<file path="src/rtl/pwr_fault_monitor.sv">
// Rail enable gate: latches ramp-timeout / PWRGD-dropout faults, then sheds rails
// top-down on a ms timer. Optional auto-retry from FLT: PWR_FAULT_AUTO_RETRY_EN.
module pwr_fault_monitor #(
  parameter int NUM_RAILS = 4,
  parameter int CNT_W = 11,
  parameter logic [CNT_W-1:0] TIMEOUT_MS = 11'd50,
`ifdef PWR_FAULT_AUTO_RETRY_EN
  parameter logic [CNT_W-1:0] RETRY_MS = 11'd100,
`endif
  parameter logic [CNT_W-1:0] OFF_DELAY_MS = 11'd2
) (
  input  logic                 sys_clk,
  input  logic                 sys_rst,
  input  logic                 ms_pulse,
  input  logic [NUM_RAILS-1:0] rail_en_req,
  input  logic [NUM_RAILS-1:0] rail_pwrgd,
  input  logic                 clr_fault,
  output logic [NUM_RAILS-1:0] rail_en_out,
  output logic                 fault,
  output logic [NUM_RAILS-1:0] fault_rail,
  output logic [1:0]           fault_code
);

  typedef enum logic [1:0] {
    MON  = 2'd0,
    SHDN = 2'd1,
    FLT  = 2'd2
  } state_t;

  state_t state_q, state_d;

  logic [NUM_RAILS-1:0] en_q, en_d;
  logic [NUM_RAILS-1:0] keep_q, keep_d;
  logic [NUM_RAILS-1:0] frail_q, frail_d;
  logic [NUM_RAILS-1:0] seen_q, seen_d;
  logic [NUM_RAILS-1:0] to_hit, drop_hit;
  logic [NUM_RAILS-1:0] keep_top;
  logic [1:0]           code_q, code_d;
  logic                 fault_q;
  logic [CNT_W-1:0]     tcnt_q [NUM_RAILS];
  logic [CNT_W-1:0]     tcnt_d [NUM_RAILS];
  logic [CNT_W-1:0]     offcnt_q, offcnt_d;
  logic                 clr_ok;
  logic                 exit_flt;

  assign clr_ok = clr_fault & ~(|rail_en_req);

`ifdef PWR_FAULT_AUTO_RETRY_EN
  logic [CNT_W-1:0] retry_q, retry_d;

  always_comb begin
    retry_d = '0;
    if (state_q == FLT && rail_en_req == '0) begin
      retry_d = retry_q;
      if (ms_pulse && retry_q != RETRY_MS)
        retry_d = retry_q + 1'b1;
    end
  end

  always_ff @(posedge sys_clk) begin
    if (sys_rst) retry_q <= '0;
    else         retry_q <= retry_d;
  end

  assign exit_flt = clr_ok |
    ((retry_q == RETRY_MS) & ~(|rail_en_req));
`else
  assign exit_flt = clr_ok;
`endif

  always_comb begin
    for (int i = 0; i < NUM_RAILS; i++) begin
      tcnt_d[i] = tcnt_q[i];
      if (!rail_en_req[i] || rail_pwrgd[i])
        tcnt_d[i] = '0;
      else if (ms_pulse && tcnt_q[i] != TIMEOUT_MS)
        tcnt_d[i] = tcnt_q[i] + 1'b1;
      seen_d[i]   = rail_en_req[i] & (seen_q[i] | rail_pwrgd[i]);
      to_hit[i]   = (tcnt_q[i] == TIMEOUT_MS);
      drop_hit[i] = rail_en_req[i] & seen_q[i] & ~rail_pwrgd[i];
    end
  end

  // one-hot of the highest rail still kept on
  always_comb begin
    keep_top = '0;
    for (int i = 0; i < NUM_RAILS; i++) begin
      if (keep_q[i]) begin
        keep_top    = '0;
        keep_top[i] = 1'b1;
      end
    end
  end

  always_comb begin
    state_d  = state_q;
    en_d     = en_q;
    keep_d   = keep_q;
    offcnt_d = offcnt_q;
    frail_d  = frail_q;
    code_d   = code_q;
    unique case (state_q)
      MON: begin
        en_d     = rail_en_req;
        offcnt_d = '0;
        if (|(to_hit | drop_hit)) begin
          frail_d = to_hit | drop_hit;
          code_d  = (|drop_hit) ? 2'b10 : 2'b01;
          keep_d  = {1'b0, {(NUM_RAILS-1){1'b1}}};
          state_d = SHDN;
        end
      end
      SHDN: begin
        en_d = rail_en_req & keep_q;
        if (keep_q == '0) begin
          state_d = FLT;
        end else if (ms_pulse) begin
          if (offcnt_q == OFF_DELAY_MS - 1'b1) begin
            keep_d   = keep_q & ~keep_top;
            offcnt_d = '0;
          end else begin
            offcnt_d = offcnt_q + 1'b1;
          end
        end
      end
      FLT: begin
        en_d = '0;
        if (exit_flt) begin
          state_d = MON;
          frail_d = '0;
          code_d  = 2'b00;
        end
      end
      default: begin
        en_d    = '0;
        state_d = MON;
      end
    endcase
  end

  always_ff @(posedge sys_clk) begin
    if (sys_rst) begin
      state_q  <= MON;
      en_q     <= '0;
      keep_q   <= '0;
      frail_q  <= '0;
      seen_q   <= '0;
      code_q   <= 2'b00;
      fault_q  <= 1'b0;
      offcnt_q <= '0;
      for (int i = 0; i < NUM_RAILS; i++)
        tcnt_q[i] <= '0;
    end else begin
      state_q  <= state_d;
      en_q     <= en_d;
      keep_q   <= keep_d;
      frail_q  <= frail_d;
      seen_q   <= seen_d;
      code_q   <= code_d;
      fault_q  <= (state_d != MON);
      offcnt_q <= offcnt_d;
      for (int i = 0; i < NUM_RAILS; i++)
        tcnt_q[i] <= tcnt_d[i];
    end
  end

  assign rail_en_out = en_q;
  assign fault       = fault_q;
  assign fault_rail  = frail_q;
  assign fault_code  = code_q;

endmodule

</file>
<file path="config.mk">
export PLATFORM = ihp-sg13g2
export DESIGN_NAME = pwr_fault_monitor
export DESIGN_NICKNAME = d
export VERILOG_FILES = /design/src/rtl/pwr_fault_monitor.sv
export SDC_FILE = /design/constraint.sdc
export NUM_CORES = 1
export LEC_CHECK = 0
export ABC_AREA = 1
export BUFFER_PORTS_ARGS = -buffer_cell sg13g2_buf_2
export CORE_ASPECT_RATIO = 0.6
export CORE_UTILIZATION = 45
export DETAILED_ROUTE_END_ITERATION = 16
export PLACE_DENSITY = 0.73
export SKIP_LAST_GASP = 1
export SLEW_MARGIN = 5
export SYNTH_ARGS = -nofsm -noshare
export SYNTH_HDL_FRONTEND = slang
export SYNTH_SLANG_ARGS = --single-unit
</file>
<file path="constraint.sdc">
create_clock -name sys_clk -period 1.95 [get_ports sys_clk]
set_input_delay 0.195 -clock sys_clk [delete_from_list [all_inputs] [get_ports sys_clk]]
set_output_delay 0.195 -clock sys_clk [all_outputs]
set_load 0.02 [all_outputs]
</file>
-- After elaboration in Yosys (flattened, before gate mapping)
Memories as Yosys holds them, arrays and structs flattened.
Cells that the tools add are included.
- flip-flop bits (word level): 32
- bits in writable memories: 44
- output and inout bits: 11
- logic and storage cells: 123
- memories kept: 1
- memories (name ; words ; width ; rd ports ; clocked after memory_dff ; wr ports ; RTL line ; source):
    tcnt_q ; 4 ; 11 ; 4 ; 0 ; 4 ; 40 ; logic [CNT_W-1:0] tcnt_q [NUM_RAILS];
- $add $sub $neg: 5
- equal/unequal tests: 16
- mux-type cells: 40
- bitwise operators: 30
- reduce and logical (&&, ||, !) cells: 23
- operator list (kind ; number):
    $mux W11 ; 15
    $add A11 B1 Y11 const B ; 5
    $eq A11 B6 Y1 const B ; 4
    $ne A11 B6 Y1 const B ; 4
    $mux W4 ; 9
    $pmux W4 S2 ; 3
    $pmux W11 S2 ; 1
    $and A1 B1 Y1 ; 13
    $mux W2 ; 6
    $reduce_or A4 Y1 ; 3
    $eq A11 B1 Y1 const B ; 1
    $ne A2 B2 Y1 const B ; 5
    $and A4 B4 Y4 ; 2
    $or A1 B1 Y1 ; 8
    $pmux W2 S3 ; 1
    $reduce_and A3 Y1 ; 2
    $reduce_bool A2 Y1 ; 3
    $not A1 Y1 ; 5
    $reduce_and A5 Y1 ; 1
    $logic_and A1 B1 Y1 ; 4
    $logic_not A1 Y1 ; 4
    $logic_not A4 Y1 ; 1
    $logic_or A1 B1 Y1 ; 4
    $mux W1 ; 4
    6 further kinds ; 6

-- Longest topological paths before layout
Gate-level depths: netlist of the first run.
- word-level depth: 10
- gate-level depth with buffers: 13

-- Worst setup path after synthesis of the first run
OpenSTA, ideal clock, no wires.
- path kind: register to register
- start: reg keep_q[1]
- end: reg offcnt_q[10]
- library setup time: 119 ps
- arrival time: 927 ps
- data required time: 1831 ps
- path slack: 904 ps
- stages on the path, launching flop included: 12
- period minus slack after synthesis: 1046 ps
- cell sequence: dfrbpq_1 nor2_2 nand2_2 nand3_1 nand2_2 nand2_2 nor2b_2 nand2_2 nor3_2 nand3_1 nand2_1 nor2_1
- cells in the longest elaborated chain, start to end: 3
- ends and longest elaborated chain (what ; RTL line ; source):
    start, declared ; 33 ; logic [NUM_RAILS-1:0] keep_q, keep_d;
    start signal, assigned ; 156 ; keep_q <= keep_d;
    $logic_not A4 Y1 ; 115 ; if (keep_q == '0) begin
    $ne A2 B2 Y1 (no line) ; -- ;
    $reduce_and A3 Y1 (no line) ; -- ;
    end signal, assigned ; 161 ; offcnt_q <= offcnt_d;
    end, declared ; 42 ; logic [CNT_W-1:0] offcnt_q, offcnt_d;
No other way between the ends.
A chain may end at the register's enable or synchronous reset.

==> reports/summary.txt, run 1 <==
Outcome = finished, violations left
Failing checks = max-fanout violations
RSZ-0062 raised after global routing = no
Ports = 23
Relative slew slack = 88.9%
CP endpoint kind = register
Gr ovfl total = 0
Tcrit/Tclk final = 68.0%
HP Class = in2reg
Post_cts resized = 0
Site Rows = 25
IO buf count = 22
Vias in the first global route = 3191
Crit path max fanout = 6
Critical path, cell by cell = inv_1 > nand2_1 > nor2_1 > nand3_1 > nand2b_1 > nor2_1 > nand2_2 > nand2_2 > inv_2 > nor2_2 > nand2_1 > a21oi_1
Worst skew pair latency = 0.29 ns
Antenna violations before repair = 0
H-Tree Level Count = 4
Tap cell count = 0
Post-Layout Cell Count = 587
Vias = 3109
Chip height = 131 µm
Yosys synthesis warning count = 1
Post-synthesis instance total = 465
Highest clock rate = 754 MHz
Final wirelength = 10900 µm
Worst Hold Slack = 0.0952 ns
Vias per cell = 5.30
CP Class = reg2reg
Final ANT Viol Nets = 0
DR WL/cell = 18.6 µm
Multi-input logic area = 0.00284 mm²
Final setup fails = 0
Total track usage = 6.03%
Critical path required time = 2.10 ns
Clock Skew = 0.00555 ns
Root buf cell = buf_8
Core area = 0.0151 mm²
Max-Cap Viols = 0
Area added between synthesis and finish = 22.4%
Clock Tree Buf Depth = 2
Placed cells = 565
Final core utilization = 56.0%
Worst setup SP type = register
FF+latch area = 0.00367 mm²
Synthesized area = 0.00690 mm²
Setup TNS = 0 ns
First-pass GRT wire length = 17900 µm
Die W = 195 µm
Starting Density = 45.8%
Lkg Pwr = 0.454 µW
Crit path max-delay cell type = dfrbpq_1
# Post-CTS Setup Buffers = 0
DPL Wire Length = 8520 µm
Antenna fix cells = 0
Power Dens Cells = 472 mW/mm²
Mean area per synthesized cell = 14.8 µm²
DRC Markers = 0
Sequential-to-total area share from yosys stat = 53.3%
Cell variety after synth = 26
Slew @ Worst Pin = 0.279 ns
Final Critical Period = 1.33 ns
Share of layout cells above drive strength 1 = 13.8%
Synthesized flop and latch total = 75
Max stage delay on crit path = 0.19 ns
Number of buffers created by CTS = 17
Max-slew violation count = 0
1st-iter DRT viols = 167
Arrival time at the worst endpoint = 1.47 ns
CTS sink cnt = 75
Max-fanout violation count = 1
Fill cells = 834
Peak VDD IR = 9.13 mV
Nets = 596
Die area = 0.0255 mm²
Hold Buf Count CTS = 0
Initial DRT Pass Iterations = 4
Final Hold Violating Endpoints = 0
CTS tree = built
Worst-path clk slew = 0.03 ns
Largest net degree at the start of global routing = 17
Final weighted congestion of routability-driven global placement = 0.489
-- worst paths after layout --
path                  startpoint            end  slack, ns  cells after the start
setup / recovery    tcnt_q[1][0]  fault_code[1]       0.62                     12
setup reg to reg    tcnt_q[1][0]  fault_code[1]       0.62                     12
hold reg to reg     tcnt_q[2][7]   tcnt_q[2][7]       0.30                      2
hold / removal    rail_en_req[1]      seen_q[1]        0.1                      3
-- state kept, by name (all words and copies together), names as in the netlist, 2 cells and up --
register / flops
fault_code: 2
offcnt_q: 11
fault_rail: 4
tcnt_q: 44
keep_q: 3
rail_en_out: 4
state_q: 2
seen_q: 4
-- where the power goes --
group          switching, µW  internal [µW]  total, µW
registers               9.76           2110       2120
clock network            495           1230       1730
logic                   96.2           35.2        131
-- per-stage QoR --
step | cell area (µm²) | setup slack, ns | total power (µW)
after floorplan | 7440 | 0.904 | 2220
after global placement | 7660 | 0.750 | 2260
after detailed placement | 7660 | 0.708 | 2270
after CTS | 8440 | 0.672 | 4020
after global routing | 8440 | 0.525 | 4090
final | 8440 | 0.624 | 3980
-- routing by layer --
layer | up-vias | wire [µm] | share of wire, % | GRT usage (%)
Metal5 | - | 0 | 0 | 0
Metal1 | 1722 | - | - | -
Metal4 | 0 | 218 | 2.0 | 0
Metal3 | 46 | 5270 | 48 | 10.9
Metal2 | 1341 | 5420 | 50 | 13.4
-- placed cells by master (no fill, tap or decap) --
master     n
a21oi_1   28
a22oi_1    1
and2_1     2
and3_1     1
buf_1      7
buf_16    16
buf_2     22
buf_8      1
dfrbpq_1  75
inv_1     62
inv_2      5
inv_4      1
nand2_1   62
nand2_2   20
nand2b_1   6
nand3_1   15
nand4_1    6
nor2_1    83
nor2_2    10
nor2b_1    8
nor2b_2    3
nor3_1    56
nor3_2     2
nor4_1     7
nor4_2     1
o21ai_1    3
tiehi     75
xnor2_1    8
xor2_1     1
-- kinds of logic (layout without fill, tap and decap cells) --
group / after synthesis / count (layout) / synth area share, %
xor+xnor: 9 / 9 / 1.89
other cells: 1 / 75 / 0.105
compound gates: 32 / 32 / 4.23
buf+inv: 66 / 114 / 5.50
flops: 75 / 75 / 53.3
simple gates: 282 / 282 / 35.0
-- cells in the mapped netlist --
master	instances	area, µm²
xnor2_1	8	116
buf_1	3	21.8
a21oi_1	28	254
nor3_2	2	32.7
nor4_1	7	76.2
o21ai_1	3	27.2
and3_1	1	12.7
inv_1	57	310
and2_1	2	18.1
nor2_1	83	602
nand2b_1	6	54.4
nor4_2	1	21.8
tiehi	1	7.26
nand2_2	20	218
nor2_2	10	109
nand3_1	15	136
nor3_1	56	508
a22oi_1	1	10.8
nand2_1	62	450
inv_2	5	36.3
inv_4	1	10.9
dfrbpq_1	75	3670
nand4_1	6	65.3
nor2b_2	3	38.1
nor2b_1	8	72.6
xor2_1	1	14.5
-- layout make-up --
type | count | share of cell area [%]
Sequential cell | 75 | 43.5
Clock buffer | 17 | 8.88
Multi-Input combinational cell | 323 | 33.6
Timing Repair Buffer | 29 | 2.97
Clock inverter | 5 | 0.322
Inverter | 63 | 4.23
Tie cell | 75 | 6.45
-- worst max-delay path, delay by kind of cell, from the launching register on --
kind                   cells  cell delay (ns)
flip-flops                 1             0.19
AND/OR/NAND/NOR            9             0.77
buffers and inverters      2             0.10
AO/OA/AOI/OAI              1             0.12
Power figures use the tool's default switching activity.
==> inputs of run 2 (changes only) <==
--- a/config.mk
+++ b/config.mk
@@ -5,7 +5,7 @@
 export SDC_FILE = /design/constraint.sdc
 export NUM_CORES = 1
 export LEC_CHECK = 0
-export ABC_AREA = 1
+export ABC_AREA = 0
 export BUFFER_PORTS_ARGS = -buffer_cell sg13g2_buf_2
 export CORE_ASPECT_RATIO = 0.6
 export CORE_UTILIZATION = 45
==> constraint.sdc (replaced) <==
create_clock -name sys_clk -period 1.3 [get_ports sys_clk]
set_input_delay 0.13 -clock sys_clk [delete_from_list [all_inputs] [get_ports sys_clk]]
set_output_delay 0.13 -clock sys_clk [all_outputs]
set_load 0.02 [all_outputs]
==> run 2 against run 1 <==
- sequential cell count did not move
- total power up 52%
- utilization up 3.2 points
- combinational power grew 87%
- largest cell class unchanged
- the run still ends with max-fanout violations unresolved
- clock skew increased by 0.0064 ns
- count of clock-buffer cells in the layout did not move
- register-to-register slack worse by 0.55 ns
==> reports/summary.txt, run 2 <==
Crit. path cell count = 6
Root buf cell = buf_8
Die area = 0.0251 mm²
Largest Register = tcnt_q
Crit path max fanout = 4
Area added between synthesis and finish = 25.3%
Initial DRT Pass Iterations = 4
Hold Crit Start = sys_rst
Area leader, netlist = dfrbpq_1
HP Class = in2reg
Synthesized flop and latch total = 75
Outcome = finished, violations left
CP endpoint kind = register
Most numerous cell in the Yosys netlist = dfrbpq_1
DRC Markers = 0
Fill cells = 756
WHS Endpoint = keep_q[2]
Final Hold Violating Endpoints = 0
Power Dens Cells = 714 mW/mm²
Area contributors post-synth = dfrbpq_1 54%, nor2_1 6.9%, xor2_1 6.4%
Top delay family on crit path = simple AND/OR/NAND/NOR gates
Relative slew slack = 90.6%
Hold Buf Count CTS = 0
Arrival time at the worst endpoint = 1.39 ns
Max-Cap Viols = 0
Critical path required time = 1.47 ns
Tcrit/Tclk final = 94.1%
Synthesized area = 0.00676 mm²
Max-slew violation count = 0
Worst r2r src = tcnt_q[1][2]
Yosys synthesis warning count = 1
Antenna violations before repair = 0
First-pass GRT wire length = 17200 µm
Clock Skew = 0.0120 ns
Sequential-to-total area share from yosys stat = 54.4%
Nets = 538
Post-synthesis instance total = 383
WP buf/inv = 0
Clock Tree Buf Depth = 2
1st-iter DRT viols = 164
Final wirelength = 10700 µm
DR WL/cell = 20.3 µm
Worst setup SP type = register
Gr ovfl total = 0
Final weighted congestion of routability-driven global placement = 0.436
Total track usage = 5.95%
Peak VDD IR = 5.47 mV
Mean area per synthesized cell = 17.6 µm²
Max FFs per register = 44
Max stage delay on crit path = 0.24 ns
Worst Hold Slack = 0.0276 ns
Most frequent cells in the layout = 75 x tiehi, 72 x dfrbpq_1, 64 x nor2_1, 37 x buf_1, 32 x nand2_1
Ys flop type = dfrbpq_1
Crit path max-delay cell type = and4_2
Vias = 2845
Largest net degree at the start of global routing = 17
R2R depth = 6
Vias per cell = 5.38
Worst skew pair latency = 0.30 ns
Final setup fails = 0
Die W = 193 µm
IO buf count = 22
Lkg Pwr = 0.410 µW
CTS tree = built
Setup TNS = 0 ns
Number of buffers created by CTS = 17
Reg2reg end = tcnt_q[1][10]
H-Tree Level Count = 4
Final Critical Period = 1.22 ns
Top flop regs = tcnt_q (44), offcnt_q (11)
Chip height = 130 µm
Antenna fix cells = 0
Highest clock rate = 818 MHz
Site Rows = 24
CTS sink cnt = 75
Commonest non-fill, non-tap cell in the layout = tiehi
Critical path, cell by cell = and4_1 > and2_1 > and4_2 > nand4_1 > xor2_1 > nor2_1
Max-fanout violation count = 1
Worst-path clk slew = 0.03 ns
Failing checks = max-fanout violations
Cell variety after synth = 36
Hold path cells = 2
Starting Density = 47.3%
DPL Wire Length = 8130 µm
Ports = 23
Share of the synthesized area in the top cell type = 54.4%
Tap cell count = 0
FF-to-FF setup slack = 0.08 ns
Slew @ Worst Pin = 0.235 ns
Synth cell count leaders = 75 x dfrbpq_1, 64 x nor2_1, 32 x nand2_1
Core area = 0.0143 mm²
CP Class = reg2reg
Vias in the first global route = 2954
Final ANT Viol Nets = 0
Share of layout cells above drive strength 1 = 10.6%
-- run 2: layer usage --
layer	track usage, %	vias to the layer above	routed length, µm
Metal4	0.0173	0	182
Metal2	13.4	1242	5440
Metal1	-	1559	-
Metal5	0	-	0
Metal3	10.6	44	5100
-- run 2: cells by family (layout without fill, tap and decap cells) --
group / after synthesis / in the layout / share of synthesized area [%]
AOI/OAI and AO/OA: 39 / 39 / 5.45
DFF: 75 / 75 / 54.4
xor gates and xnor gates: 50 / 50 / 10.7
muxes: 4 / 4 / 1.07
buffers and inverters: 23 / 95 / 2.55
and+or+nand+nor: 191 / 191 / 25.7
other: 1 / 75 / 0.107
-- run 2: cell type report --
class | count | area, µm² | area share (%)
inverter | 13 | 85.3 | 1.01
multi-input combinational | 284 | 2900 | 34.3
timing repair buffer | 60 | 477 | 5.64
clock buffer | 17 | 749 | 8.85
clock inverter | 5 | 27.2 | 0.321
tie | 75 | 544 | 6.43
sequential | 75 | 3680 | 43.5
-- run 2: metrics by stage --
step                      total power (µW)  std cells  util, %  worst slack [ns]  cell area, µm²
after floorplan                       3380        457        -             0.184            7290
after global placement                3460        498     53.3            0.0401            7620
after detailed placement              3460        498     53.3            0.0166            7620
after CTS                             6090        520     58.8           0.00736            8390
after global routing                  6230        529     59.3           -0.0113            8470
final                                 6050        529     59.3            0.0772            8470
-- run 2: worst max-delay path by stage --
stage | start | to | slack, ns
2_1_floorplan | tcnt_q[0][1] | tcnt_q[0][10] | 0.18
3_5_place_dp | tcnt_q[3][3] | fault_rail[2] | 0.02
5_1_grt | tcnt_q[1][2] | tcnt_q[1][10] | -0.01
6_report | tcnt_q[1][2] | tcnt_q[1][10] | 0.08
4_1_cts | tcnt_q[3][3] | fault_rail[2] | 0.007
3_3_place_gp | tcnt_q[3][3] | fault_rail[2] | 0.04
-- run 2: what timing repair did --
item,in CTS,in global routing
gates resized for setup,0,4
setup buffers,0,9
endpoints found under the setup margin,0,8
-- run 2: report_power, final --
part	total [µW]	switching, µW	internal [µW]
Combinational	245	156	89.0
Clock	2610	755	1850
Sequential	3200	15.9	3180
==> inputs of run 3 (changes only) <==
==> constraint.sdc (replaced) <==
create_clock -name sys_clk -period 1.14 [get_ports sys_clk]
set_input_delay 0.114 -clock sys_clk [delete_from_list [all_inputs] [get_ports sys_clk]]
set_output_delay 0.114 -clock sys_clk [all_outputs]
set_load 0.02 [all_outputs]
==> run 3 against run 2 <==
- the flow finishes with violations (max-fanout violations, negative setup slack)
- register-to-register slack got worse by 0.12 ns
- global-route usage rose by 0.17 points
- worst hold slack improved by 0.020 ns
- critical path type unchanged
- largest cell class unchanged
- largest power group unchanged
==> reports/summary.txt, run 3 (same netlist as run 2, synthesis figures left out) <==
Relative slew slack = 91.3%
Site Rows = 24
Highest clock rate = 843 MHz
HP Class = in2reg
Power Total = 6950 µW
DRC Markers = 0
Clock Tree Buf Depth = 2
Vias = 3115
Worst Hold Slack = 0.0473 ns
Failing checks = max-fanout violations, negative setup slack
Share of layout cells above drive strength 1 = 13.7%
Multi-input logic area = 0.00295 mm²
Lkg Pwr = 0.380 µW
Peak VDD IR = 11.9 mV
DR WL/cell = 19.3 µm
Final weighted congestion of routability-driven global placement = 0.436
Die area = 0.0251 mm²
DPL Wire Length = 8470 µm
Antenna violations before repair = 0
Fill cells = 719
FF+latch area = 0.00370 mm²
Final Hold Violating Endpoints = 0
Die W = 193 µm
Final ANT Viol Nets = 0
Critical path required time = 1.31 ns
Clock Skew = 0.00434 ns
Number of buffers created by CTS = 17
CP Class = reg2reg
Area added between synthesis and finish = 34.1%
Top flop regs = tcnt_q (44), offcnt_q (11)
WHS Endpoint = seen_q[1]
Worst-path clk slew = 0.03 ns
Hold Crit Start = rail_pwrgd[1]
Total track usage = 6.12%
CTS sink cnt = 75
Gr ovfl total = 0
Most frequent cells in the layout = 100 x buf_1, 75 x tiehi, 64 x nor2_1, 63 x dfrbpq_1, 31 x buf_2
Ports = 23
Vias in the first global route = 3163
Starting Density = 47.3%
Final setup fails = 11
Root buf cell = buf_8
Core area = 0.0143 mm²
Max-slew violation count = 0
FF-to-FF setup slack = -0.05 ns
Worst skew pair latency = 0.29 ns
Reg2reg end = fault_code[0]
Chip height = 130 µm
Tap cell count = 0
RSZ-0062 raised after global routing = yes
Worst setup SP type = register
H-Tree Level Count = 4
Power Dens Cells = 767 mW/mm²
Final wirelength = 11600 µm
Arrival time at the worst endpoint = 1.36 ns
Tcrit/Tclk final = 104%
Max-Cap Viols = 0
Initial DRT Pass Iterations = 4
R2R depth = 6
Crit path max fanout = 5
Max-fanout violation count = 1
First-pass GRT wire length = 17800 µm
Max FFs per register = 44
Outcome = finished, violations left
Antenna fix cells = 0
Commonest non-fill, non-tap cell in the layout = buf_1
Area after DPL = 0.00803 mm²
CP endpoint kind = register
CTS tree = built
Hold path cells = 3
Worst r2r src = tcnt_q[3][3]
Final Critical Period = 1.19 ns
Nets = 609
IO buf count = 22
Slew @ Worst Pin = 0.219 ns
Largest net degree at the start of global routing = 17
Vias per cell = 5.19
Design Area, Final = 0.00906 mm²
1st-iter DRT viols = 120
Setup TNS = -0.317 ns
Final WS setup = -0.0466 ns
Final core utilization = 63.4%
Largest Register = tcnt_q
[run 3: how the worst max path moves through the flow]
stage,startpoint,to,slack [ns],cells after the start
after floorplan,tcnt_q[0][1],tcnt_q[0][10],0.02,6
final,tcnt_q[3][3],fault_code[0],-0.05,6
after global placement,tcnt_q[3][3],fault_rail[0],-0.07,7
after global routing,tcnt_q[1][3],fault_code[0],-0.11,6
after CTS,tcnt_q[3][3],fault_code[0],-0.03,6
after detailed placement,tcnt_q[3][3],fault_code[0],-0.06,6
[run 3: per-layer routing]
layer | GRT usage (%) | vias up | routed length (µm)
Metal1 | - | 1694 | -
Metal2 | 13.4 | 1362 | 5930
Metal3 | 11.2 | 59 | 5430
Metal4 | 0 | 0 | 211
Metal5 | 0 | - | 0
[run 3: per-stage QoR]
step | worst slack (ns) | cells
global route | -0.105 | 600
global placement | -0.0703 | 553
finish | -0.0466 | 600
floorplan | 0.0242 | 457
CTS | -0.0297 | 576
detailed placement | -0.0610 | 553
[run 3: worst max-delay path, cell delays in order, from the launching register on]
cell	delay, ns
dfrbpq_1	0.17
or4_1	0.21
nor4_2	0.15
a22oi_1	0.13
nand3_1	0.11
nand2b_2	0.12
mux2_1	0.16
[run 3: what timing repair did]
item / 4_1_cts / 5_1_grt
endpoints found under the hold margin: 0 / 0
resized for setup: 3 / 20
setup endpoints to repair: 12 / 27
hold buffers: 0 / 0
gates cloned: 0 / 0
pin swaps: 8 / 24
setup buffers: 1 / 24
[run 3: final cells by class]
type | instances | share of cell area, %
clock inverter | 5 | 0.300
tie | 75 | 6.01
timing repair buffer | 131 | 11.1
multi-input combinational | 284 | 32.6
sequential | 75 | 40.8
inverter | 13 | 0.941
clock buffer | 17 | 8.27
[run 3: power by group]
group          switching, µW  internal (µW)
sequential              16.8           3630
clock                    884           2110
combinational            190            118
total                   1090           5860
